<file path="config.mk">
export PLATFORM = asap7
export DESIGN_NAME = branch_flag_unit
export DESIGN_NICKNAME = d
export VERILOG_FILES = /design/src/rtl/branch_flag_unit.sv
export SDC_FILE = /design/constraint.sdc
export NUM_CORES = 1
export LEC_CHECK = 0
export ABC_AREA = 1
export BUFFER_PORTS_ARGS = -buffer_cell BUFx2_ASAP7_75t_R
export CAP_MARGIN = 15
export CORE_ASPECT_RATIO = 1.25
export CORE_MARGIN = 0.5
export CORE_UTILIZATION = 30
export CORNER = TC
export DETAILED_ROUTE_END_ITERATION = 8
export PLACE_DENSITY_LB_ADDON = 0.15
export SLEW_MARGIN = 40
export SYNTH_ARGS = -nofsm -noshare
export SYNTH_HDL_FRONTEND = slang
export SYNTH_SLANG_ARGS = --single-unit
</file>
<file path="constraint.sdc">
# times in ps, capacitances in fF
create_clock -name clk -period 353 [get_ports clk]
set_input_delay 70.6 -clock clk [delete_from_list [all_inputs] [get_ports clk]]
set_output_delay 70.6 -clock clk [all_outputs]
set_load 3 [all_outputs]
</file>
<file path="src/rtl/branch_flag_unit.sv">
// branch_flag_unit: latches ALU {Z,V,N} flags and resolves conditional branches
// and absolute jumps against them. Taken branches and jumps produce a one-cycle
// registered PC redirect followed by a multi-cycle flush window. Accepted and
// taken requests are counted with saturating counters.
module branch_flag_unit #(
  parameter int DSIZE        = 16,
  parameter int OFFSET_W     = 8,
  parameter int FLUSH_CYCLES = 2
) (
  input  logic                clk,
  input  logic                rst,
  input  logic [2:0]          flag_in,
  input  logic                flag_we,
  input  logic                br_valid,
  output logic                br_ready,
  input  logic [2:0]          br_cond,
  input  logic [OFFSET_W-1:0] br_offset,
  input  logic [DSIZE-1:0]    pc_in,
  input  logic                jump_valid,
  input  logic [DSIZE-1:0]    jump_target,
  output logic [2:0]          flags_q,
  output logic                redirect,
  output logic [DSIZE-1:0]    redirect_pc,
  output logic                flush,
  output logic [15:0]         br_count,
  output logic [15:0]         taken_count
);

  // Counter only needs to hold FLUSH_CYCLES-1 down to 0.
  localparam int CW = (FLUSH_CYCLES > 1) ? $clog2(FLUSH_CYCLES) : 1;
  localparam logic [CW-1:0] CNT_LOAD = CW'(FLUSH_CYCLES - 1);

  typedef enum logic [0:0] {
    ST_IDLE  = 1'b0,
    ST_FLUSH = 1'b1
  } state_t;

  state_t          state_r, state_next_s;
  logic [CW-1:0]   cnt_r, cnt_next_s;
  logic [2:0]      eval_flags_s;
  logic            jump_acc_s;
  logic            br_acc_s;
  logic            taken_s;
  logic [DSIZE-1:0] target_s;
  logic [DSIZE-1:0] offset_ext_s;
  logic            flag_upd_s;

  // Evaluate a condition code against {Z,V,N}.
  function automatic logic cond_met(input logic [2:0] cond, input logic [2:0] f);
    logic z, v, n, r;
    z = f[2];
    v = f[1];
    n = f[0];
    case (cond)
      3'b000:  r = ~z;
      3'b001:  r = z;
      3'b010:  r = ~z & ~n;
      3'b011:  r = n;
      3'b100:  r = ~n;
      3'b101:  r = z | n;
      3'b110:  r = v;
      3'b111:  r = 1'b1;
      default: r = 1'b0;
    endcase
    return r;
  endfunction

  // Saturating increment for the statistics counters.
  function automatic logic [15:0] sat_inc(input logic [15:0] c);
    return (c == 16'hFFFF) ? 16'hFFFF : c + 16'd1;
  endfunction

  // Request acceptance, flag forwarding and target computation.
  always_comb begin
    flag_upd_s   = flag_we & ~flush;
    eval_flags_s = flag_upd_s ? flag_in : flags_q;
    br_ready     = (state_r == ST_IDLE) & ~jump_valid;
    jump_acc_s   = jump_valid & (state_r == ST_IDLE);
    br_acc_s     = br_valid & br_ready;
    offset_ext_s = DSIZE'($signed(br_offset));
    if (jump_acc_s) begin
      taken_s  = 1'b1;
      target_s = jump_target;
    end else if (br_acc_s) begin
      taken_s  = cond_met(br_cond, eval_flags_s);
      target_s = pc_in + DSIZE'(1) + offset_ext_s;
    end else begin
      taken_s  = 1'b0;
      target_s = pc_in;
    end
  end

  // Next-state logic: a taken request opens the flush window, which then counts down.
  always_comb begin
    state_next_s = state_r;
    cnt_next_s   = cnt_r;
    case (state_r)
      ST_IDLE: begin
        if (taken_s) begin
          state_next_s = ST_FLUSH;
          cnt_next_s   = CNT_LOAD;
        end else begin
          state_next_s = ST_IDLE;
        end
      end
      ST_FLUSH: begin
        if (cnt_r == CW'(0)) begin
          state_next_s = ST_IDLE;
        end else begin
          cnt_next_s = cnt_r - CW'(1);
        end
      end
      default: begin
        state_next_s = ST_IDLE;
        cnt_next_s   = CW'(0);
      end
    endcase
  end

  // State register and flush-window counter.
  always_ff @(posedge clk) begin
    if (rst) begin
      state_r <= ST_IDLE;
      cnt_r   <= CW'(0);
    end else begin
      state_r <= state_next_s;
      cnt_r   <= cnt_next_s;
    end
  end

  // Registered outputs: flags, redirect pulse, flush and statistics.
  always_ff @(posedge clk) begin
    if (rst) begin
      flags_q     <= 3'b000;
      redirect    <= 1'b0;
      redirect_pc <= '0;
      flush       <= 1'b0;
      br_count    <= 16'h0000;
      taken_count <= 16'h0000;
    end else begin
      if (flag_upd_s) begin
        flags_q <= flag_in;
      end
      redirect <= taken_s;
      if (taken_s) begin
        redirect_pc <= target_s;
      end
      flush <= (state_next_s == ST_FLUSH);
      if (jump_acc_s | br_acc_s) begin
        br_count <= sat_inc(br_count);
      end
      if (taken_s) begin
        taken_count <= sat_inc(taken_count);
      end
    end
  end

endmodule

</file>
# Word level (Yosys, flattened, before mapping)
# Cells that the tools add are included.
# word_totals
ff_bits	54
out_inout_bits	54
latchBits	0
word_cells	48
inputBits	51
memories	0
ramBits	0
rom_bits	0
# classes
shifts	0
add_sub_neg	5
muxes	14
n_div	0
n_bitwise	11
n_lt_le_gt_ge	0
n_reduce_logical	1
n_eq_ne	10
multipliers	0
# op_table
operator	n
two-way mux 16 bit	4
adder 16 x 1 -> 16 bit, second input constant	3
== test 16 bit, second input constant	2
adder 16 bit	1
== test 3 bit, second input constant	4
case mux 1 bit (8 select lines)	1
== test 3 x 2 -> 1 bit, second input constant	2
two-way mux 1 bit	6
AND 1 bit	5
inverter 1 bit	4
case mux 1 bit (2 select lines)	2
== test 3 x 1 -> 1 bit, second input constant	1
logical NOT 3 bit	1
two-way mux 3 bit	1
inequality test 2 bit, second input constant	1
OR 1 bit	2
subtractor 1 bit, second input constant	1

# Logic depth before layout (Yosys ltp)
# Gate-level depths: netlist (run 1).
# depth
ltp_word	10
depth_mapped	13
ltp_nobuf	12

# Worst setup path before layout (run 1)
# Ideal clock, no wire load.
# synth_path
path_type	input to register
from	in br_offset[7]
to	reg redirect_pc[13]
setup_ps	21.5
t_arrival_ps	310.7
path_slack_ps	20.8
path_stages	12
n_path_buf	2
t_required_ps	331.5
cell_sequence	BUFx2 -> BUFx2 -> XOR2x2 -> NAND2x1 -> NOR2x1 -> NAND2x1 -> INVx1 -> NAND2x1 -> NAND3x1 -> AOI21x1 -> OAI21x1 -> AOI21x1
# synth_via
elab_chain_len	3
# synth_rtl
item	line_no	rtl
from (decl)	17	input logic [OFFSET_W-1:0] br_offset,
adder 16 bit	86	target_s = pc_in + DSIZE'(1) + offset_ext_s;
two-way mux 16 bit	84	end else if (br_acc_s) begin
two-way mux 16 bit	81	if (jump_acc_s) begin
to (signal assigned)	146	redirect_pc <= target_s;
to (decl)	23	output logic [DSIZE-1:0] redirect_pc,
# No other way between the ends.
# A chain may end at the register's enable or synchronous reset.

# Worst setup path in the final report (run 1)
# layout_path
from	reg flush
to	reg taken_count[9]
# layout_via
elab_chain_len	8
elab_cells_between_ends	13
cone_classes	4 x mux; 9 x bitwise
# layout_rtl
item	line_no	rtl
from (decl)	24	output logic flush,
from (signal assigned)	148	flush <= (state_next_s == ST_FLUSH);
inverter 1 bit *	-	
AND 1 bit	75	flag_upd_s = flag_we & ~flush;
two-way mux 3 bit	-	
inverter 1 bit, on equally long branches	55, 57, 59	
AND 1 bit	57	3'b010: r = ~z & ~n;
case mux 1 bit (8 select lines)	54	case (cond)
two-way mux 1 bit	84	
two-way mux 1 bit *	81	
to (signal assigned)	153	taken_count <= sat_inc(taken_count);
to (decl)	26	output logic [15:0] taken_count
# Mark *: on every way between the ends. The rest lies on a longest branch, timed or not.

==> results of run 1 <==
-- what timing repair did --
action                                  in CTS  in global routing
gates resized for setup                      0                  1
hold endpoints to repair                     0                  0
setup buffers                                0                  1
endpoints found under the setup margin       0                  2
-- how the worst max path moves through the flow --
stage	start	end	slack (ps)
floorplan	br_offset[7]	redirect_pc[13]$_SDFFE_PP0P_	21
global placement	taken_count[0]$_SDFFE_PP0P_	taken_count[10]$_SDFFE_PP0P_	11
detailed placement	flag_we	redirect_pc[12]$_SDFFE_PP0P_	10
CTS	taken_count[0]$_SDFFE_PP0P_	taken_count[10]$_SDFFE_PP0P_	9
global route	flush$_SDFF_PP0_	taken_count[9]$_SDFFE_PP0P_	0.6
finish	flush$_SDFF_PP0_	taken_count[9]$_SDFFE_PP0P_	16
-- stage by stage --
stage | utilization (%) | total power (uW)
3_5_place_dp | 35.5 | 426
6_report | 36.0 | 512
2_1_floorplan | - | 375
4_1_cts | 35.9 | 519
5_1_grt | 36.0 | 533
3_3_place_gp | 35.5 | 425
-- per-layer routing --
metal  routed length (um)  GRT usage (%)  vias up
M5                     43           1.81        0
M2                    559           14.5     2659
M7                      0              0        -
M4                     69           1.33       60
M1                      -              -     2125
M3                    782           15.8      171
M6                      0              0        0
-- where the power goes --
group          leakage (uW)  switching (uW)  internal [uW]
registers            0.0120            6.26            196
logic                0.0531             126           87.4
clock network      0.000944            65.8           31.2
total                0.0660             198            314
-- logic make-up after synthesis --
logic type               Yosys count
XOR/XNOR                          48
AND/OR/NAND/NOR                  212
AO/OA/AOI/OAI                    174
adder cells (fa/ha/maj)            1
buffers and inverters            119
flip-flops                        54
-- tightest hold or removal path, stage by stage --
cell and delay, ps:
BUFx2 16, AOI22x1 12, AOI21x1 9
-- state kept, by name, summed over array words and instances (netlist names) --
| register | cells |
|---|---|
| br_count | 16 |
| redirect_pc | 16 |
| taken_count | 16 |
| flags_q | 3 |
| cnt_r | 1 |
| flush | 1 |
| redirect | 1 |
-- cell type report --
class | instances | area (sq um) | share of cell area [%]
multi-input cells | 435 | 46.9 | 57.9
flip-flops and latches | 54 | 15.7 | 19.4
repair buffers | 120 | 9.51 | 11.7
inverters | 96 | 4.26 | 5.26
well taps | 124 | 3.62 | 4.46
clock buffers | 5 | 0.510 | 0.630
clock inverters | 3 | 0.496 | 0.612
-- cells in the final DEF (no fill, tap or decap), drive strengths merged --
cell type  netlist  layout
AND2            15      15
AOI211           1       1
NOR3             3       3
AOI21           63      63
NOR2            86      86
XNOR2           14      14
CKINVDC          0       1
NAND3           10      10
AND4             3       3
NAND2           78      78
AOI22            1       1
AO31             1       1
OR2              1       1
AND3            11      11
FA               1       1
DFFHQN          54      54
OAI22            1       1
OAI21           44      44
AO21            46      46
XOR2            34      34
OA21            15      15
OA211            1       1
INV             96      98
OR3              5       5
AOI221           1       1
BUF             23     125
==> metrics.yaml, run 1 <==
status:
  status: "finished, final reports clean"
logic_synthesis:
  synthAdderAreaFrac_pct: 0.297
  synth_compound_area_share_pct: 27.8
  synth_top_area_share_pct: 22.9
  synthSimpleGateAreaFrac_pct: 28.9
  ys_seq_elements: 54
  synthTopCellsByArea: "DFFHQNx1 23%, NOR2x1 11%, AOI21x1 11%"
  synth_area_sq_um: 68.6
  synth_comb_area_leader: "simple AND/OR/NAND/NOR gates"
  avgSynthCellArea_sq_um: 0.113
  yosys.area.top_type: "DFFHQNx1"
  yosysSeqAreaShare_pct: 22.9
  synthTopCellsByCount: "92 x INVx1, 84 x NOR2x1, 77 x NAND2x1"
  ys.flop_type: "DFFHQNx1"
  ys_warn_count: 1
  synth.most_common_cell: "INVx1"
  synth_nets: 660
  synthArstFlopShare_pct: 0
  synth_xor_area_share_pct: 11.2
  synthCells: 608
  ys_types: 31
floorplan:
  rows: 62
  die-height_um: 17.9
  boundaryPins: 105
  die_x_um: 14.5
  start_util_pct: 30.5
  core_region_area_sq_um: 225
  dieArea_sq_um: 260
clocking:
  root_buffer: "BUFx4"
  worstSkewPairLatency_ps: 61
  cts_tree: "built"
  cts_hold_buf: 0
  htreeDepth: 2
  cts.sinks: 54
  clk_transition_reported_paths_ps: 33
  cts_made_buffers: 5
  clk_path_buf_depth: 2
setup_path:
  path_class: "reg -> reg"
  crit_chain: "BUFx3, AOI21x1, NOR2x2, INVx2, OAI21x1, NOR2x1, NOR2x1, OAI21x1, BUFx6f, BUFx3, NAND2x1, AOI21x1"
  reg2reg_slack_ps: 16
  worstReg2RegEnd: "taken_count[9]$_SDFFE_PP0P_"
  r2r_cells: 12
  worst_ep_required_time_ps: 399
  reg2reg_from: "flush$_SDFF_PP0_"
  critical_path_buf_inv_count: 4
  crit_family: "buffers and inverters"
  worstPathArrival_ps: 383
  cpPeakStageDelay_ps: 68
  critPathMaxFanout: 19
  crit_path_end_kind: "register"
  path_depth: 12
  cp_slowest_cell: "DFFHQNx1"
  crit_path_start_kind: "register"
timing:
  whs_ps: 27.9
  setup_slack_ps: 15.7
  finalHoldViolCount: 0
  skew_ps: 4.88
  tightestPinTransition_ps: 147
  drv_slew: 0
  finalCritPeriodShare_pct: 95.5
  min_period_ps: 337
  fmax_mhz: 2970
  rsz0062_at_grt: "no"
  fin_setup_tns_ps: 0
  setup_violations: 0
  max_slew_margin_pct: 54.1
power_and_ir_drop:
  peakVddDrop_uv: 2340
  p_leak_uw: 0.0660
  p_per_area_nw_per_um2: 6330
final_layout:
  drive_gt1_share_pct: 30.6
  finalNonFillerCells: 837
  nFillCells: 1182
  final_nets: 764
  area_growth_pct: 18.0
  design_area_sq_um: 81.0
  insertedDiodeCount: 0
place:
  dpl_cell_area_sq_um: 79.8
  pre_cts_slack_ps: 10.2
  routabilityCongestion: 0.532
  dp_hpwl_um: 1230
  dp_cells: 828
  io_buffers: 104
worst_hold_path:
  hp-start: "jump_target[0]"
  worstHoldPathCells: 3
  min_path_type: "in -> reg"
  min_to: "redirect_pc[0]$_SDFFE_PP0P_"
global_route:
  grt_pass1_vias: 5083
  grt_pass1_wl_um: 2350
  overflow: 0
  grt_max_degree: 38
  grt_usage_pct: 6.98
flow_run:
  maxCapViolCount: 0
route:
  wire_per_inst_um: 1.74
  antenna_left: 0
  wl_um: 1450
  first_pass_iters: 6
  vias_per_cell: 5.99
  route.detailed.drc: 0
  dr_total_vias: 5015
  drtIter0Drc: 62
(Power assumes the default switching activity.)
==> inputs of run 2 (changes only) <==
- clock period: 353 -> 310 ps (I/O delays scaled with it)
==> run 2 against run 1 <==
Compared with the run above:
- via count up 4.7%
- clock power up 78%
- first-iteration DRC count down 63%
- total power up 35%
- count of clock-buffer cells in the layout up 2
- final area up 9.6%
- sequential share of layout area down 1.7 points
- combinational power up 36%
- the flow now finishes with violations (setup timing)
- fmax up 4.4%
==> metrics.yaml, run 2 (same netlist as run 1, synthesis figures left out) <==
status:
  status: "finished, violations left"
  violations: "setup timing"
setup_path:
  path_class: "reg -> reg"
  crit_path_start_kind: "register"
  r2r_cells: 11
  reg2reg_from: "flush$_SDFF_PP0_"
  worst_ep_required_time_ps: 356
  worstPathArrival_ps: 369
  critPathMaxFanout: 6
  crit_path_end_kind: "register"
  reg2reg_slack_ps: -13
  worstReg2RegEnd: "taken_count[2]$_SDFFE_PP0P_"
clocking:
  htreeDepth: 2
  worstSkewPairLatency_ps: 61
  cts_made_buffers: 5
  clk_transition_reported_paths_ps: 34
  root_buffer: "BUFx4"
  clk_path_buf_depth: 2
  cts.sinks: 54
  cts_tree: "built"
floorplan:
  core_region_area_sq_um: 225
  boundaryPins: 105
  rows: 62
  die-height_um: 17.9
  start_util_pct: 30.5
  die_x_um: 14.5
  dieArea_sq_um: 260
timing:
  tightestPinTransition_ps: 148
  finalHoldViolCount: 0
  setup_violations: 27
  max_slew_margin_pct: 53.7
  whs_ps: 19.1
  fmax_mhz: 3100
  setup_slack_ps: -13.0
  finalCritPeriodShare_pct: 104
  rsz0062_at_grt: "yes"
  skew_ps: 4.83
  drv_slew: 0
  min_period_ps: 323
route:
  vias_per_cell: 5.85
  antenna_left: 0
  dr_total_vias: 5253
  wire_per_inst_um: 1.72
  route.detailed.drc: 0
  wl_um: 1540
  first_pass_iters: 3
  drtIter0Drc: 23
final_layout:
  drive_gt1_share_pct: 38.2
  final_nets: 825
  reg_top3: "br_count (16), redirect_pc (16), taken_count (16)"
  finalNonFillerCells: 898
  area_growth_pct: 29.4
  utilization_pct: 39.4
  insertedDiodeCount: 0
  final_cell_mix: "104 x BUFx2, 90 x INVx1, 76 x NOR2x1, 73 x NAND2x1"
  design_area_sq_um: 88.8
  final_common_cell: "BUFx2"
place:
  pre_cts_slack_ps: -20.1
  dp_cells: 868
  routabilityCongestion: 0.527
  dpl_cell_area_sq_um: 83.3
  io_buffers: 104
  dp_hpwl_um: 1270
global_route:
  overflow: 0
  gr-usage-m4_pct: 1.09
  grt_use_m3_pct: 16.8
  grt_max_degree: 38
  grt_usage_pct: 7.40
  grt_busiest_layer: "M3"
  grt.m2_usage_pct: 15.7
  grt_pass1_vias: 5426
  grt_pass1_wl_um: 2510
worst_hold_path:
  worstHoldPathCells: 3
  min_path_type: "in -> reg"
  min_to: "redirect_pc[6]$_SDFFE_PP0P_"
  hp-start: "jump_target[6]"
power_and_ir_drop:
  p_leak_uw: 0.0781
  power.share.clock_pct: 25.1
  p_per_area_nw_per_um2: 7790
  p_int_uw: 450
  sw_frac_of_total_pct: 34.9
  p_switching_uw: 242
  peakVddDrop_uv: 2720
  pwr-share-comb_pct: 41.7
  power_frac_seq_pct: 33.2
flow_run:
  maxCapViolCount: 0
-- run 2: worst max-delay path, cell delays in order, from the launching register on --
cell      delay (ps)
DFFHQNx1          75
NAND2x2           32
NOR2x2            22
OAI21x1           19
OR2x2             24
NAND2x1            9
NOR2x1            13
OAI21x1           18
BUFx6f            29
BUFx12f           22
AO21x1            26
AOI21x1           12
-- run 2: final cells by class --
| cell class | instances | area, sq um |
|---|---|---|
| Tap cell | 124 | 3.62 |
| Sequential cell | 54 | 15.7 |
| Clock buffer | 7 | 1.39 |
| Timing Repair Buffer | 181 | 15.6 |
| Fill cell | 1214 | 136 |
| Multi-Input combinational cell | 435 | 47.8 |
| Inverter | 96 | 4.33 |
| Clock inverter | 1 | 0.321 |
-- run 2: how the worst max path moves through the flow --
stage	from	end	slack (ps)
2_1_floorplan	br_offset[7]	redirect_pc[13]$_SDFFE_PP0P_	-0.6
3_3_place_gp	flag_we	taken_count[13]$_SDFFE_PP0P_	-14
3_5_place_dp	flag_we	redirect_pc[14]$_SDFFE_PP0P_	-20
4_1_cts	flush$_SDFF_PP0_	taken_count[2]$_SDFFE_PP0P_	-13
5_1_grt	flush$_SDFF_PP0_	taken_count[2]$_SDFFE_PP0P_	-26
6_report	flush$_SDFF_PP0_	taken_count[2]$_SDFFE_PP0P_	-13
-- run 2: stage by stage --
| stage | TNS (ps) | power, uW |
|---|---|---|
| 4_1_cts | -265 | 692 |
| 3_3_place_gp | -316 | 499 |
| 6_report | -260 | 692 |
| 5_1_grt | -646 | 715 |
| 2_1_floorplan | -0.644 | 430 |
| 3_5_place_dp | -433 | 500 |
-- run 2: repair_timing --
item | 4_1_cts | 5_1_grt
cloned | 4 | 0
gates resized for setup | 27 | 9
pin swaps | 9 | 9
endpoints found under the setup margin | 30 | 43
hold buffers | 0 | 0
setup buffers | 10 | 8
-- run 2: metal layers --
layer | vias up | routed length [um]
M1 | 2246 | -
M2 | 2779 | 600
M3 | 171 | 837
M4 | 57 | 57
M5 | 0 | 47
M6 | 0 | 0
M7 | - | 0
-- run 2: power by group through the flow --
stage          clock [uW]  sequential (uW)  combinational, uW
3_5_place_dp            0              239                261
2_1_floorplan           0              238                192
4_1_cts               176              230                287
3_3_place_gp            0              239                260
6_report              173              230                289
5_1_grt               181              230                304
==> inputs of run 3 (changes only) <==
- CORE_MARGIN: 0.5 -> 1.5
- PLACE_DENSITY: not set -> 0.55
- PLACE_DENSITY_LB_ADDON: 0.15 -> not set
==> run 3 against run 2 <==
Compared with the run above:
- the flow still finishes with violations (setup timing)
- via count fell by 0.30%
- die area rose by 26%
- non-clock buffer count fell by 4
- count of clock-buffer cells in the layout did not move
- clock skew barely moved
- core utilization fell by 0.78 points
- global-route usage fell by 1.6 points
- setup slack improved by 6.2 ps
- sequential share of layout area rose by 0.28 points
- combinational power fell by 1%
- critical endpoint is now taken_count[14]$_SDFFE_PP0P_
- highest routed layer unchanged
==> metrics.yaml, run 3 (same netlist as run 1, synthesis figures left out) <==
status:
  status: "finished, violations left"
  violations: "setup timing"
floorplan:
  die-height_um: 19.9
  start_util_pct: 30.4
  core_region_area_sq_um: 226
  dieArea_sq_um: 329
  die_x_um: 16.5
  boundaryPins: 105
  rows: 62
final_layout:
  area_growth_pct: 27.3
  insertedDiodeCount: 0
  reg_top3: "br_count (16), redirect_pc (16), taken_count (16)"
  final_cell_mix: "104 x BUFx2, 90 x INVx1, 77 x NAND2x1, 76 x NOR2x1, 63 x AOI21x1"
  final_nets: 821
  utilization_pct: 38.7
  design_area_sq_um: 87.4
  drive_gt1_share_pct: 36.9
  final_common_cell: "BUFx2"
place:
  routabilityCongestion: 0.538
  io_buffers: 104
  pre_cts_slack_ps: -18.6
  dpl_cell_area_sq_um: 83.9
  dp_hpwl_um: 1310
setup_path:
  critPathMaxFanout: 6
  crit_family: "simple AND/OR/NAND/NOR gates"
  crit_chain: "BUFx6f, NAND2x2, NOR2x2, NOR2x2, INVx2, OAI21x1, NOR2x1, NOR2x1, OAI21x1, BUFx6f, BUFx12f, OR3x1, AOI21x1"
  cp_slowest_cell: "DFFHQNx1"
  crit_path_end_kind: "register"
  crit_path_start_kind: "register"
  critical_path_buf_inv_count: 4
  cpPeakStageDelay_ps: 57
  path_class: "reg -> reg"
  worstPathArrival_ps: 363
  worst_ep_required_time_ps: 357
route:
  first_pass_iters: 4
  wl_m4_um: 81
  wl_um: 1560
  antenna_left: 0
  wl_m3_um: 801
  wire_per_inst_um: 1.75
  drtIter0Drc: 59
  wl_m2_um: 604
  route.detailed.drc: 0
  dr_total_vias: 5237
  vias_per_cell: 5.86
timing:
  skew_ps: 4.84
  setup_slack_ps: -6.79
  max_slew_margin_pct: 54.0
  min_period_ps: 317
  fin_setup_tns_ps: -70.8
  rsz0062_at_grt: "yes"
  fmax_mhz: 3160
  setup_violations: 21
  drv_slew: 0
  finalHoldViolCount: 0
  finalCritPeriodShare_pct: 102
  tightestPinTransition_ps: 147
global_route:
  overflow: 0
  grt_pass1_vias: 5039
  grt_pass1_wl_um: 2440
  grt_usage_pct: 5.77
  grt_max_degree: 38
flow_run:
  maxCapViolCount: 0
power_and_ir_drop:
  power.total_uw: 664
  p_per_area_nw_per_um2: 7600
  peakVddDrop_uv: 2950
  p_leak_uw: 0.0761
clocking:
  clk_transition_reported_paths_ps: 32
  cts_made_buffers: 5
  worstSkewPairLatency_ps: 61
  root_buffer: "BUFx4"
  cts_hold_buf: 0
  cts_tree: "built"
  htreeDepth: 2
  cts.sinks: 54
  clk_path_buf_depth: 2
worst_hold_path:
  min_path_type: "in -> reg"
## run 3: tightest hold or removal path, stage by stage
cell     delay (ps)
BUFx2            17
AOI21x1          12
AOI21x1           9
## run 3: worst paths after layout
kind	from	end	slack [ps]	depth (start not counted)
max	flush$_SDFF_PP0_	taken_count[14]$_SDFFE_PP0P_	-7	13
min	jump_target[7]	redirect_pc[7]$_SDFFE_PP0P_	22	3
max reg2reg	flush$_SDFF_PP0_	taken_count[14]$_SDFFE_PP0P_	-7	13
min reg2reg	redirect_pc[2]$_SDFFE_PP0P_	redirect_pc[2]$_SDFFE_PP0P_	56	1
## run 3: final cells by class
| class | count | area [sq um] |
|---|---|---|
| fillers | 1246 | 139 |
| multi-input cells | 435 | 47.3 |
| flip-flops and latches | 54 | 15.7 |
| repair buffers | 177 | 15.2 |
| inverters | 96 | 4.32 |
| well taps | 124 | 3.62 |
| clock buffers | 7 | 1.15 |
| clock inverters | 1 | 0.102 |
## run 3: through the flow
step,instances,hold slack [ps]
after floorplan,608,51.5
after global placement,874,57.3
after detailed placement,874,57.9
after CTS,882,20.8
after global routing,894,19.4
final,894,22.0
## run 3: timing repair
item / in CTS / in global routing
gates cloned: 0 / 4
endpoints found under the setup margin: 17 / 30
setup buffers: 0 / 8
resized for setup: 2 / 21
pin swaps: 0 / 10
## run 3: metal layers
metal	up-vias	part of all wire, %	global-route usage, %
M5	0	4.9	1.79
M6	0	0	0
M3	160	51	12.3
M4	69	5.2	1.27
M2	2769	39	12.4
M1	2239	-	-
M7	-	0	0
## run 3: power by group
part           leakage, uW  switching, uW  internal [uW]  total [uW]
Clock              0.00175           73.0           77.1         150
Combinational       0.0624            155            130         285
Sequential          0.0120           6.55            223         229
Total               0.0761            235            430         664
